**config.mk**
```make
export PLATFORM = asap7
export DESIGN_NAME = control_unit
export DESIGN_NICKNAME = d
export VERILOG_FILES = /design/src/rtl/control_unit.sv
export SDC_FILE = /design/constraint.sdc
export NUM_CORES = 1
export LEC_CHECK = 0
export ABC_AREA = 1
export ABC_CLOCK_PERIOD_IN_PS = 260
export BUFFER_PORTS_ARGS = -buffer_cell BUFx2_ASAP7_75t_R
export CAP_MARGIN = 20
export CELL_PAD_IN_SITES_DETAIL_PLACEMENT = 1
export CELL_PAD_IN_SITES_GLOBAL_PLACEMENT = 1
export CORE_MARGIN = 1.2
export CORE_UTILIZATION = 25
export CORNER = BC
export DETAILED_ROUTE_END_ITERATION = 8
export PLACE_DENSITY_LB_ADDON = 0.1
export SETUP_SLACK_MARGIN = 2.0
export SYNTH_ARGS = -nofsm -noshare
export SYNTH_HDL_FRONTEND = slang
export SYNTH_SLANG_ARGS = --single-unit
```
**constraint.sdc**
```tcl
# times in ps, capacitances in fF
create_clock -name clk -period 260 [get_ports clk]
set_clock_uncertainty 10 [all_clocks]
set_input_delay 13 -clock clk [delete_from_list [all_inputs] [get_ports clk]]
set_output_delay 13 -clock clk [all_outputs]
set_load 1 [all_outputs]
```
**src/rtl/control_unit.sv**
```systemverilog
// Multi-cycle instruction sequencer: fetches from an instruction ROM and drives the
// register-file / data-memory / ALU controls. Optional single-step: CONTROL_UNIT_STEP_EN.

`ifndef A_ZERO
`define A_ZERO 4'd0
`endif
`ifndef A_ADD
`define A_ADD 4'd1
`endif
`ifndef A_SUB
`define A_SUB 4'd2
`endif

module control_unit #(
    parameter int WIDTH    = 16,
    parameter int D_ADDR_W = 8,
    parameter int R_ADDR_W = 4,
    parameter int I_ADDR_W = 7
) (
    input  logic                clk,
    input  logic                rst_n,
`ifdef CONTROL_UNIT_STEP_EN
    input  logic                step,
`endif
    input  logic [WIDTH-1:0]    instr,
    output logic [I_ADDR_W-1:0] I_addr,
    output logic [D_ADDR_W-1:0] D_addr,
    output logic                D_wr,
    output logic [R_ADDR_W-1:0] RF_W_addr,
    output logic [R_ADDR_W-1:0] RF_A_addr,
    output logic [R_ADDR_W-1:0] RF_B_addr,
    output logic                RF_s,
    output logic                RF_W_en,
    output logic [3:0]          ALU_sel,
    output logic [2:0]          state,
    output logic                halted
);

    localparam logic [2:0] S_INIT   = 3'd0;
    localparam logic [2:0] S_FETCH  = 3'd1;
    localparam logic [2:0] S_DECODE = 3'd2;
    localparam logic [2:0] S_LOAD_A = 3'd3;
    localparam logic [2:0] S_LOAD_B = 3'd4;
    localparam logic [2:0] S_STORE  = 3'd5;
    localparam logic [2:0] S_ALU    = 3'd6;
    localparam logic [2:0] S_HALT   = 3'd7;

    localparam logic [3:0] OP_STORE = 4'd1;
    localparam logic [3:0] OP_LOAD  = 4'd2;
    localparam logic [3:0] OP_ADD   = 4'd3;
    localparam logic [3:0] OP_SUB   = 4'd4;
    localparam logic [3:0] OP_HALT  = 4'd5;

    logic [2:0]          r_state;
    logic [I_ADDR_W-1:0] r_pc;
    logic [WIDTH-1:0]    r_ir;
    logic                w_fetch_go;

`ifdef CONTROL_UNIT_STEP_EN
    assign w_fetch_go = step;
`else
    assign w_fetch_go = 1'b1;
`endif

    always_ff @(posedge clk or negedge rst_n) begin
        if (!rst_n) begin
            r_state <= S_INIT;
            r_pc    <= '0;
            r_ir    <= '0;
        end else begin
            case (r_state)
                S_INIT: r_state <= S_FETCH;
                S_FETCH: begin
                    // PC wraps naturally at 2**I_ADDR_W.
                    if (w_fetch_go) begin
                        r_pc    <= r_pc + I_ADDR_W'(1);
                        r_state <= S_DECODE;
                    end
                end
                S_DECODE: begin
                    r_ir <= instr;
                    case (instr[15:12])
                        OP_LOAD:        r_state <= S_LOAD_A;
                        OP_STORE:       r_state <= S_STORE;
                        OP_ADD, OP_SUB: r_state <= S_ALU;
                        OP_HALT:        r_state <= S_HALT;
                        default:        r_state <= S_FETCH;
                    endcase
                end
                S_LOAD_A: r_state <= S_LOAD_B;
                S_LOAD_B: r_state <= S_FETCH;
                S_STORE:  r_state <= S_FETCH;
                S_ALU:    r_state <= S_FETCH;
                default:  r_state <= S_HALT;
            endcase
        end
    end

    // Controls decode purely from state and IR so reset idles them without a clock.
    always_comb begin
        D_addr    = '0;
        D_wr      = 1'b0;
        RF_W_addr = '0;
        RF_A_addr = '0;
        RF_B_addr = '0;
        RF_s      = 1'b0;
        RF_W_en   = 1'b0;
        ALU_sel   = `A_ZERO;
        case (r_state)
            S_LOAD_A: D_addr = D_ADDR_W'(r_ir[7:0]);
            S_LOAD_B: begin
                D_addr    = D_ADDR_W'(r_ir[7:0]);
                RF_W_addr = R_ADDR_W'(r_ir[11:8]);
                RF_W_en   = 1'b1;
            end
            S_STORE: begin
                D_addr    = D_ADDR_W'(r_ir[7:0]);
                RF_A_addr = R_ADDR_W'(r_ir[11:8]);
                D_wr      = 1'b1;
            end
            S_ALU: begin
                RF_A_addr = R_ADDR_W'(r_ir[7:4]);
                RF_B_addr = R_ADDR_W'(r_ir[3:0]);
                RF_W_addr = R_ADDR_W'(r_ir[11:8]);
                RF_s      = 1'b1;
                RF_W_en   = 1'b1;
                ALU_sel   = (r_ir[15:12] == OP_SUB) ? `A_SUB : `A_ADD;
            end
            default: ;
        endcase
    end

    assign I_addr = r_pc;
    assign state  = r_state;
    assign halted = (r_state == S_HALT);

endmodule

```
=== Word level (Yosys, flattened, before mapping) ===
Cells that the tools add are included.

* $add $sub $neg: 1
* Multiplexer cells: 11
* Eq/ne operators: 13
* Reduce and logical (&&, ||, !) cells: 5

{| class="wikitable"
|+ Operators by type and width
! cell !! number
|-
| $pmux W3 S4 || 2
|-
| $eq A3 B3 Y1 const B || 4
|-
| $eq A4 B3 Y1 const B || 3
|-
| $eq A4 B2 Y1 const B || 2
|-
| $mux W4 || 2
|-
| $mux W8 || 1
|-
| $pmux W4 S2 || 1
|-
| $add A7 B1 Y7 const B || 1
|-
| $eq A3 B2 Y1 const B || 2
|-
| $eq A4 B1 Y1 const B || 1
|-
| $mux W2 || 2
|-
| $reduce_or A2 Y1 || 2
|-
| $reduce_or A4 Y1 || 1
|-
| $eq A3 B1 Y1 const B || 1
|-
| $logic_not A3 Y1 || 1
|-
| $mux W1 || 3
|-
| $reduce_or A3 Y1 || 1
|}

* Input port bits: 18
* Logic and storage cells: 33
* Flip-flop bits (word level): 26
* Output and inout bits: 38

=== Depth between registers and ports, before layout ===
Gate-level depths: netlist (run 1).

* Depth after elaboration: 4
* Mapped depth: 7
* Gate-level depth less buffers: 6

=== Least setup slack after synthesis (run 1) ===
OpenSTA, ideal clock, no wires.

* Path type: register -> register
* Start point: register r_state[0], in the netlist state[0]
* End point: register r_pc[1], in the netlist I_addr[1]
* Cell stages (with the launch flop): 6
* Library setup time: 14.6 ps
* Period minus slack after synthesis: 163.7 ps
* Slack: 96.3 ps
* Buffers on the path: 0
* Arrival time: 139.0 ps
* Cell sequence: DFFASRHQNx1 -> INVx4 -> NAND2x1 -> NOR2x1 -> NAND2x1 -> AND2x2

* Word-level cells in the longest chain between the ends: 1

{| class="wikitable"
|+ RTL lines
! what !! line !! RTL
|-
| from (decl) || 54 || <nowiki>logic [2:0] r_state;</nowiki>
|-
| from (signal assigned) || 67 || <nowiki>r_state <= S_INIT;</nowiki>
|-
| from (signal assigned) || 72 || <nowiki>S_INIT: r_state <= S_FETCH;</nowiki>
|-
| from (signal assigned) || 77 || <nowiki>r_state <= S_DECODE;</nowiki>
|-
| $eq A3 B1 Y1 || 71 || <nowiki>case (r_state)</nowiki>
|-
| to (signal assigned) || 76 || <nowiki>r_pc <= r_pc + I_ADDR_W'(1);</nowiki>
|-
| to (decl) || 55 || <nowiki>logic [I_ADDR_W-1:0] r_pc;</nowiki>
|}

Every way passes these cells.
A chain may end at the register's enable or synchronous reset.

=== Final worst setup path (run 1) ===
* Start point: register r_state[1], in the netlist state[1]
* End point: output D_addr[6]

* Word-level cells in the longest chain between the ends: 3
* Elaborated cells between the ends (all ways): 5
* Classes of those cells: 3 x eq/ne; 1 x mux; 1 x reduce/logical

{| class="wikitable"
|+ RTL lines
! what !! line !! RTL
|-
| $eq A3 B3 Y1 / $eq A3 B2 Y1 (equally long branches) || 109 || <nowiki>case (r_state)</nowiki>
|-
| $reduce_or A3 Y1 (no source line) (*) || n/a ||
|-
| $mux W8 (*) || 109 ||
|-
| to (decl) || 27 || <nowiki>output logic [D_ADDR_W-1:0] D_addr,</nowiki>
|}

Mark *: on every way between the ends. The rest lies on a longest branch, timed or not.

==> metrics.md, run 1 <==
| Metric | Value |
|---|---|
| Slew Limit Fails | `0` |
| Setup Fix Bufs, Post-CTS | `0` |
| Synth warn | `1` |
| Die Wd | `11.9 um` |
| Number of fill cells | `571` |
| Dpl cells | `309` |
| Place WS | `47.1 ps` |
| Most frequent cells in the layout | `92 x BUFx2, 28 x INVx1, 26 x DFFASRHQNx1, 26 x TIEHIx1, 25 x NOR2x1` |
| IO Pins | `56` |
| Commonest register cell after synthesis | `DFFASRHQNx1` |
| Gr usage total | `4.76%` |
| Critical Path Most Common Cell | `NOR2x1` |
| DPL Wire Length | `415 um` |
| WS Path Type | `flip-flop to output port` |
| Sequential Area | `9.86 sq um` |
| Clk root buf | `BUFx2` |
| CP max stage delay | `70 ps` |
| Status | `finished, final reports clean` |
| Startpoint Class | `flip-flop` |
| Leading cell type in the layout, fill and taps excluded | `BUFx2` |
| Sequential share of the synthesized area | `43.5%` |
| Endpoint type of the worst setup path | `output port` |
| Synthesized area per cell | `0.133 sq um` |
| FFs w/ async S/R, synth | `100%` |
| Sum Neg Setup Slack | `0 ps` |
| Drt first pass iters | `3` |
| DP Area | `28.7 sq um` |
| Skew-Pair Late Insertion Delay | `38 ps` |
| Worst slew pin tran | `87.1 ps` |
| Crit-path cells | `NOR2x1 -> AO21x1 -> NOR2x1 -> BUFx2` |
| Final estimated routing congestion in global placement | `0.509` |
| Die ar. | `142 sq um` |
| Core area | `86.8 sq um` |
| Maximum VDD drop | `0.00523 V` |
| Final Core Density | `36.5%` |
| P&R area growth vs syn | `39.9%` |
| Rows | `34` |
| Largest net degree at the start of global routing | `27` |
| Initial core utilization | `26.1%` |
| Total Wirelength | `535 um` |
| RSZ-0062 raised after global routing | `false` |
| Leakage | `14.9 nW` |
| CTS tree | `built` |
| Detailed-route via count | `1761` |
| Post-Syn Area | `22.7 sq um` |
| CP arrival | `215 ps` |
| CTS max path bufs | `2` |
| Post-Layout Inst Area | `31.7 sq um` |
| Maximum fanout along the worst path | `8` |
| Total grt overflow | `0` |
| Tcrit/Tclk final | `91.4%` |
| Post-Layout Cell Count | `349` |
| PwrDens | `28500 mW/mm^2` |
| Port Buf Inserts | `53` |
| Slew margin rel. | `72.8%` |
| CTS Sinks | `26` |
| Hold Vio Cnt, Final | `0` |
| Residual DRC | `0` |
| Vias/cell | `5.05` |
| # diodes | `0` |
| CP required | `237 ps` |
| Clock Pin Slew Worst Setup and Hold Paths | `34 ps` |
| Period minus WS final | `238 ps` |
| Layout cell share with drive strength beyond 1 | `40.2%` |
| Vias in the first global route | `1817` |
| Final WS setup | `22.3 ps` |
| Mean routed wirelength per cell | `1.53 um` |
| FMAX | `4210 MHz` |
| Layout Nets | `300` |
| Num CTS Buffers | `3` |
| First-pass GRT wire length | `862 um` |
| Die Y | `11.9 um` |
| Slowest CP cell | `DFFASRHQNx1` |
| Max cap viols | `0` |
| Hold crit path type | `primary input to flip-flop` |
| Number of synthesized register bits | `26` |
| Initial DRC Count | `46` |
| H-Tree Depth | `1` |
| Cells after Synth | `170` |
| Synth unique cells | `30` |
| Area of the multi-input gates | `10.1 sq um` |
| # setup viols final | `0` |
| Routed Antenna Nets | `0` |
[report_power, final]
| group | internal [W] | switching (W) | total [W] |
|---|---|---|---|
| Combinational | 0.000234 | 0.000276 | 0.000510 |
| Sequential | 0.000253 | 0.0000625 | 0.000315 |
| Clock | 0.0000332 | 0.0000464 | 0.0000796 |
[timing repair]
| item | CTS | global route |
|---|---|---|
| gates resized for setup | 0 | 0 |
| endpoints found under the hold margin | 45 | 0 |
| hold buffers | 36 | 0 |
| endpoints found under the setup margin | 0 | 0 |
[metal layers]
metal | vias up | wire [um] | part of all wire (%) | GRT usage (%)
M1 | 718 | - | - | -
M4 | 40 | 25 | 4.7 | 1.18
M3 | 73 | 251 | 47 | 9.75
M7 | - | 0 | 0 | 0
M2 | 930 | 219 | 41 | 10.2
M6 | 0 | 0 | 0 | 0
M5 | 0 | 39 | 7.3 | 1.96
[cell families after synthesis]
group,count (synthesis),synth area share [%]
AOI/OAI and AO/OA,30,13.5
xor gates and xnor gates,4,2.90
buffers and inverters,41,11.7
DFF,26,43.5
other,2,0.386
and+or+nand+nor,67,28.0
[worst paths after layout]
path                            slack, ps       from  cells past startpoint        end
worst max-delay path                   22   state[1]                      4  D_addr[6]
worst min-delay path                    2  instr[12]                      5   state[2]
worst max register to register         33   state[1]                      6   r_ir[14]
worst min register to register         33  I_addr[5]                      1  I_addr[5]
max in group asynchronous             209      rst_n                      4  I_addr[5]
min in group asynchronous               6      rst_n                      4    r_ir[7]
[cell usage after synthesis (2+ instances only)]
cell,count,area share [%]
DFFASRHQNx1,26,44
AOI21x1,2,1.0
BUFx6f,2,1.3
AND3x1,21,8.1
AO21x2,3,1.4
XOR2x2,3,2.1
INVx1,28,5.4
OAI21x1,5,2.6
AO22x1,4,2.3
BUFx3,2,0.77
AND2x2,5,1.9
AO21x1,15,5.8
BUFx2,4,1.3
NOR2x1,25,9.7
NAND2x1,10,3.9
[registers in the layout, summed over array words and instances, names as in the netlist]
name,count
I_addr,7
r_ir,16
state,3
[final cells by class]
class,count,share of cell area (%)
sequential,26,31.1
multi-input combinational,101,31.7
inverter,31,4.78
tap,68,6.26
tie,28,3.86
timing repair buffer,91,21.0
clock buffer,4,1.24
[worst max-delay path: cells and delay by family (launching register included)]
family                 cells  cell delay [ps]
DFF                        1               70
and+or+nand+nor            2               44
buffers and inverters      1               16
AOI/OAI and AO/OA          1               43
[through the flow]
stage / hold WS, ps / power (W)
after floorplan: -13.9 / 0.000733
after global placement: 19.8 / 0.000820
after detailed placement: 19.7 / 0.000821
after CTS: 1.85 / 0.000920
after global routing: 1.51 / 0.000952
final: 2.47 / 0.000905
No activity file was read; power rests on OpenSTA's default activity.
==> run 2, diff against run 1 <==
--- a/config.mk
+++ b/config.mk
@@ -11,8 +11,9 @@
 export CAP_MARGIN = 20
 export CELL_PAD_IN_SITES_DETAIL_PLACEMENT = 1
 export CELL_PAD_IN_SITES_GLOBAL_PLACEMENT = 1
+export CORE_ASPECT_RATIO = 0.8
 export CORE_MARGIN = 1.2
-export CORE_UTILIZATION = 25
+export CORE_UTILIZATION = 43
 export CORNER = BC
 export DETAILED_ROUTE_END_ITERATION = 8
 export PLACE_DENSITY_LB_ADDON = 0.1
==> metrics.md, run 2 (synthesis results as in run 1) <==
| Metric | Value |
|---|---|
| Leading cell type in the layout, fill and taps excluded | `BUFx2 (unchanged)` |
| CTS tree | `built (unchanged)` |
| Die Y | `8.89 um (was 11.9 um)` |
| Slew Limit Fails | `0 (unchanged)` |
| Vias in the first global route | `1852 (was 1817)` |
| Status | `finished, final reports clean (unchanged)` |
| Max FFs per register | `16 (unchanged)` |
| Skew-Pair Late Insertion Delay | `36 ps (was 38 ps)` |
| Tcrit/Tclk final | `94.9% (was 91.4%)` |
| Critical Path Sink | `D_addr[3] (was D_addr[6])` |
| Final estimated routing congestion in global placement | `0.548 (was 0.509)` |
| FF-to-FF setup slack | `46 ps (was 33 ps)` |
| Startpoint Class | `flip-flop (unchanged)` |
| Largest net degree at the start of global routing | `27 (unchanged)` |
| Number of fill cells | `431 (was 571)` |
| Dpl cells | `287 (was 309)` |
| Clk root buf | `BUFx2 (unchanged)` |
| Layout Nets | `299 (was 300)` |
| Worst-case reg-to-reg path depth | `5 (was 6)` |
| Number of hold buffers added after cts | `35 (was 36)` |
| Clock Pin Slew Worst Setup and Hold Paths | `31 ps (was 34 ps)` |
| Total Wirelength | `509 um (was 535 um)` |
| Worst slew pin tran | `84.0 ps (was 87.1 ps)` |
| CP arrival | `224 ps (was 215 ps)` |
| # setup viols final | `0 (unchanged)` |
| # diodes | `0 (unchanged)` |
| Final total power | `0.000883 W (was 0.000905 W)` |
| WS Path Type | `flip-flop to output port (unchanged)` |
| Maximum fanout along the worst path | `8 (unchanged)` |
| RSZ-0062 raised after global routing | `false (unchanged)` |
| Die ar. | `93.5 sq um (was 142 sq um)` |
| Critical R2R Launch | `state[1] (unchanged)` |
| H-Tree Depth | `1 (unchanged)` |
| FMAX | `4050 MHz (was 4210 MHz)` |
| Reg2reg end | `r_ir[14] (unchanged)` |
| Die Wd | `10.5 um (was 11.9 um)` |
| Sw Pwr | `0.000384 W (was 0.000385 W)` |
| Post-Layout Inst Area | `30.8 sq um (was 31.7 sq um)` |
| Sw Ratio | `43.5% (was 42.5%)` |
| Port Buf Inserts | `53 (unchanged)` |
| First-pass GRT wire length | `847 um (was 862 um)` |
| Worst setup path startpoint | `state[2] (was state[1])` |
| Sum Neg Setup Slack | `0 ps (unchanged)` |
| Sequential share of power | `35.5% (was 34.8%)` |
| Detailed-route via count | `1761 (unchanged)` |
| Hold crit path type | `primary input to flip-flop (unchanged)` |
| Most frequent cells in the layout | `91 x BUFx2, 28 x INVx1, 26 x DFFASRHQNx1, 26 x TIEHIx1, 25 x NOR2x1 (was 92 x BUFx2, 28 x INVx1, 26 x DFFASRHQNx1, 26 x TIEHIx1, 25 x NOR2x1)` |
| CP max stage delay | `63 ps (was 70 ps)` |
| Max cap viols | `0 (unchanged)` |
| Place WS | `49.7 ps (was 47.1 ps)` |
| Vias/cell | `5.42 (was 5.05)` |
| Total grt overflow | `0 (unchanged)` |
| Residual DRC | `0 (unchanged)` |
| Setup Fix Bufs, Post-CTS | `0 (unchanged)` |
| Final WS setup | `13.4 ps (was 22.3 ps)` |
| Hold Vio Cnt, Final | `0 (unchanged)` |
| IO Pins | `56 (unchanged)` |
| Critical Path Most Common Cell | `NOR2x1 (unchanged)` |
| PwrDens | `28700 mW/mm^2 (was 28500 mW/mm^2)` |
| Gr usage total | `7.05% (was 4.76%)` |
| Num CTS Buffers | `3 (unchanged)` |
| Routed Antenna Nets | `0 (unchanged)` |
| Drt first pass iters | `4 (was 3)` |
| CTS max path bufs | `2 (unchanged)` |
| Crit-path cells | `BUFx3 -> NOR2x1 -> AO21x1 -> NOR2x1 -> BUFx2 (was NOR2x1 -> AO21x1 -> NOR2x1 -> BUFx2)` |
| Core area | `50.0 sq um (was 86.8 sq um)` |
| Post-Layout Cell Count | `325 (was 349)` |
| Maximum VDD drop | `0.00837 V (was 0.00523 V)` |
| Gate power share | `57.9% (was 56.4%)` |
| Leakage | `14.7 nW (was 14.9 nW)` |
| DP Area | `28.0 sq um (was 28.7 sq um)` |
| Internal power | `0.000499 W (was 0.000520 W)` |
| Rows | `23 (was 34)` |
| Initial core utilization | `45.3% (was 26.1%)` |
| Slew margin rel. | `73.7% (was 72.8%)` |
| Reg with most FFs | `r_ir (unchanged)` |
| CP required | `237 ps (about the same)` |
| Clock power share | `6.7% (was 8.8%)` |
| Endpoint type of the worst setup path | `output port (unchanged)` |
| Period minus WS final | `247 ps (was 238 ps)` |
| P&R area growth vs syn | `36.0% (was 39.9%)` |
| Initial DRC Count | `34 (was 46)` |
| Mean routed wirelength per cell | `1.57 um (was 1.53 um)` |
| Slowest CP cell | `DFFASRHQNx1 (unchanged)` |
| CTS Sinks | `26 (unchanged)` |
| DPL Wire Length | `387 um (was 415 um)` |
| Layout cell share with drive strength beyond 1 | `39.8% (was 40.2%)` |
| Post-CTS Resized | `0 (unchanged)` |
## run 2: cell count changes in the layout (fill, tap and decap cells not counted), sizes merged
cell and change:
BUF -2
## run 2: final cells by class
cell class | instances | area [sq um] | area share (%)
Clock buffer | 3 | 0.219 | 0.710
Timing Repair Buffer | 90 | 6.59 | 21.4
Inverter | 31 | 1.52 | 4.92
Multi-Input combinational cell | 101 | 10.1 | 32.7
Tie cell | 28 | 1.22 | 3.98
Tap cell | 46 | 1.34 | 4.35
Sequential cell | 26 | 9.86 | 32.0
## run 2: worst min-delay path by stage
stage	depth (start not counted)	to	from
3_5_place_dp	1	r_ir[7]	rst_n
5_1_grt	4	r_ir[14]	instr[14]
2_1_floorplan	0	I_addr[0]	rst_n
6_report	4	r_ir[14]	instr[14]
3_3_place_gp	1	r_ir[7]	rst_n
4_1_cts	4	r_ir[14]	instr[14]
## run 2: worst max-delay path: cells and delay by family, from the launching register on
kind	cells	cell delay [ps]
flip-flops	1	63
buffers and inverters	2	46
AND/OR/NAND/NOR	2	35
AO/OA/AOI/OAI	1	41
## run 2: stage by stage
step | hold WS [ps] | utilization (%)
2_1_floorplan | -13.9 | -
3_3_place_gp | 17.6 | 56.1
3_5_place_dp | 17.4 | 56.1
4_1_cts | 2.44 | 61.7
5_1_grt | 2.09 | 61.7
6_report | 2.76 | 61.7
## run 2: power by group through the flow
stage               Combinational (W)  Sequential [W]  Clock [W]
floorplan                    0.000426        0.000307          0
CTS                          0.000515        0.000314  0.0000593
global placement             0.000493        0.000317          0
detailed placement           0.000498        0.000319          0
global route                 0.000544        0.000319  0.0000634
finish                       0.000511        0.000313  0.0000589
## run 2: metal layers
metal / vias to the layer above / global-route usage (%) / routed length (um)
M1: 715 / - / -
M2: 915 / 15.7 / 197
M3: 97 / 14.2 / 238
M4: 34 / 1.94 / 44
M5: 0 / 2.53 / 28
M6: 0 / 0 / 0
M7: - / 0 / 0
==> run 3, diff against run 2 <==
--- a/config.mk
+++ b/config.mk
@@ -17,6 +17,7 @@
 export CORNER = BC
 export DETAILED_ROUTE_END_ITERATION = 8
 export PLACE_DENSITY_LB_ADDON = 0.1
+export RECOVER_POWER = 50
 export SETUP_SLACK_MARGIN = 2.0
 export SYNTH_ARGS = -nofsm -noshare
 export SYNTH_HDL_FRONTEND = slang
==> metrics.md, run 3 (synthesis results as in run 1) <==
| Metric | Value |
|---|---|
| Detailed-route via count | `1758 (was 1761)` |
| Worst slew pin tran | `85.1 ps (was 84.0 ps)` |
| Die Wd | `10.5 um (unchanged)` |
| First-pass GRT wire length | `847 um (unchanged)` |
| Vias/cell | `5.41 (was 5.42)` |
| Total Wirelength | `508 um (was 509 um)` |
| Slew margin rel. | `73.4% (was 73.7%)` |
| Startpoint Class | `flip-flop (unchanged)` |
| P&R area growth vs syn | `34.9% (was 36.0%)` |
| Final WS setup | `15.4 ps (was 13.4 ps)` |
| CTS max path bufs | `2 (unchanged)` |
| WS Path Type | `flip-flop to output port (unchanged)` |
| # setup viols final | `0 (unchanged)` |
| Hold Vio Cnt, Final | `0 (unchanged)` |
| IO Pins | `56 (unchanged)` |
| Largest net degree at the start of global routing | `27 (unchanged)` |
| Core area | `50.0 sq um (unchanged)` |
| Clk root buf | `BUFx2 (unchanged)` |
| PwrDens | `28500 mW/mm^2 (was 28700 mW/mm^2)` |
| Max FFs per register | `16 (unchanged)` |
| Initial core utilization | `45.3% (unchanged)` |
| Hold crit path type | `primary input to flip-flop (unchanged)` |
| Clock Pin Slew Worst Setup and Hold Paths | `30 ps (was 31 ps)` |
| Reg with most FFs | `r_ir (unchanged)` |
| Initial DRC Count | `35 (was 34)` |
| Status | `finished, final reports clean (unchanged)` |
| Num CTS Buffers | `3 (unchanged)` |
| Worst-case reg-to-reg path depth | `6 (was 5)` |
| Post-CTS Resized | `0 (unchanged)` |
| Residual DRC | `0 (unchanged)` |
| Slew Limit Fails | `0 (unchanged)` |
| Maximum fanout along the worst path | `8 (unchanged)` |
| Final estimated routing congestion in global placement | `0.548 (unchanged)` |
| Skew-Pair Late Insertion Delay | `36 ps (about the same)` |
| Endpoint type of the worst setup path | `output port (unchanged)` |
| Most frequent cells in the layout | `91 x BUFx2, 29 x INVx1, 26 x DFFASRHQNx1, 26 x TIEHIx1, 26 x NOR2x1 (was 91 x BUFx2, 28 x INVx1, 26 x DFFASRHQNx1, 26 x TIEHIx1, 25 x NOR2x1)` |
| Port Buf Inserts | `53 (unchanged)` |
| Setup Fix Bufs, Post-CTS | `0 (unchanged)` |
| Total grt overflow | `0 (unchanged)` |
| # diodes | `0 (unchanged)` |
| CP required | `237 ps (about the same)` |
| Mean routed wirelength per cell | `1.56 um (was 1.57 um)` |
| Vias in the first global route | `1852 (unchanged)` |
| Drt first pass iters | `4 (unchanged)` |
| Number of hold buffers added after cts | `35 (unchanged)` |
| H-Tree Depth | `1 (unchanged)` |
| CP arrival | `222 ps (was 224 ps)` |
| CTS Sinks | `26 (unchanged)` |
| Place WS | `49.7 ps (unchanged)` |
| Die Y | `8.89 um (unchanged)` |
| Rows | `23 (unchanged)` |
| Leakage | `14.5 nW (was 14.7 nW)` |
| Max cap viols | `0 (unchanged)` |
| RSZ-0062 raised after global routing | `false (unchanged)` |
| DPL Wire Length | `387 um (unchanged)` |
| Layout Nets | `299 (unchanged)` |
| Number of fill cells | `432 (was 431)` |
| Sum Neg Setup Slack | `0 ps (unchanged)` |
| Leading cell type in the layout, fill and taps excluded | `BUFx2 (unchanged)` |
| Period minus WS final | `245 ps (was 247 ps)` |
| Tcrit/Tclk final | `94.1% (was 94.9%)` |
| Hold_ws | `2.95 ps (was 2.76 ps)` |
| FMAX | `4090 MHz (was 4050 MHz)` |
| CTS tree | `built (unchanged)` |
| Routed Antenna Nets | `0 (unchanged)` |
| Layout cell share with drive strength beyond 1 | `38.7% (was 39.8%)` |
| Worst Hold Path Cells | `4 (unchanged)` |
| Gr usage total | `7.05% (unchanged)` |
| Maximum VDD drop | `0.00831 V (was 0.00837 V)` |
| Die ar. | `93.5 sq um (unchanged)` |
==> run 3: cell types whose count changed in the layout (fill, tap and decap cells not counted) <==
cell / before / now
INVx1: 28 / 29
NOR2x1: 25 / 26
NAND3x1: 1 / 2
INVx4: 1 / 0
NOR2x2: 1 / 0
NAND3x2: 1 / 0
==> run 3: critical path, stage by stage (launching register included) <==
cell and delay (ps):
DFFASRHQNx1 63, BUFx3 28, NOR2x1 21, AO21x1 41
NOR2x1 13, BUFx2 17
==> run 3: through the flow <==
step	instances	area [sq um]	util [%]	power (W)
after floorplan	196	23.8	-	0.000733
after global placement	287	28.0	56.1	0.000810
after detailed placement	287	28.0	56.1	0.000817
after CTS	325	30.8	61.7	0.000888
after global routing	325	30.6	61.2	0.000914
final	325	30.6	61.2	0.000871
==> run 3: area by class of cell <==
class	count	area, sq um	area share, %
tie cells	28	1.22	4.01
inverters	31	1.47	4.82
flip-flops and latches	26	9.86	32.2
repair buffers	90	6.59	21.6
well taps	46	1.34	4.39
clock buffers	3	0.219	0.715
multi-input cells	101	9.87	32.3
==> run 3: power breakdown <==
group | switching, W | internal, W
Clock | 0.0000430 | 0.0000159
Combinational | 0.000276 | 0.000227
Sequential | 0.0000561 | 0.000253
Total | 0.000375 | 0.000495
==> run 3: path summary, 6_finish.rpt <==
kind,endpoint,startpoint,slack [ps]
max in group asynchronous,I_addr[2],rst_n,211
hold / removal,r_ir[14],instr[14],3
setup / recovery,D_addr[3],state[2],15
setup reg to reg,r_ir[14],state[2],30
min in group asynchronous,r_ir[7],rst_n,7
hold reg to reg,I_addr[5],I_addr[5],34
==> run 3: metal layers <==
layer,track usage [%],part of all wire [%],wire [um]
M4,1.94,8.7,44
M5,2.53,5.5,28
M7,0,0,0
M6,0,0,0
M2,15.7,39,199
M3,14.2,46,236
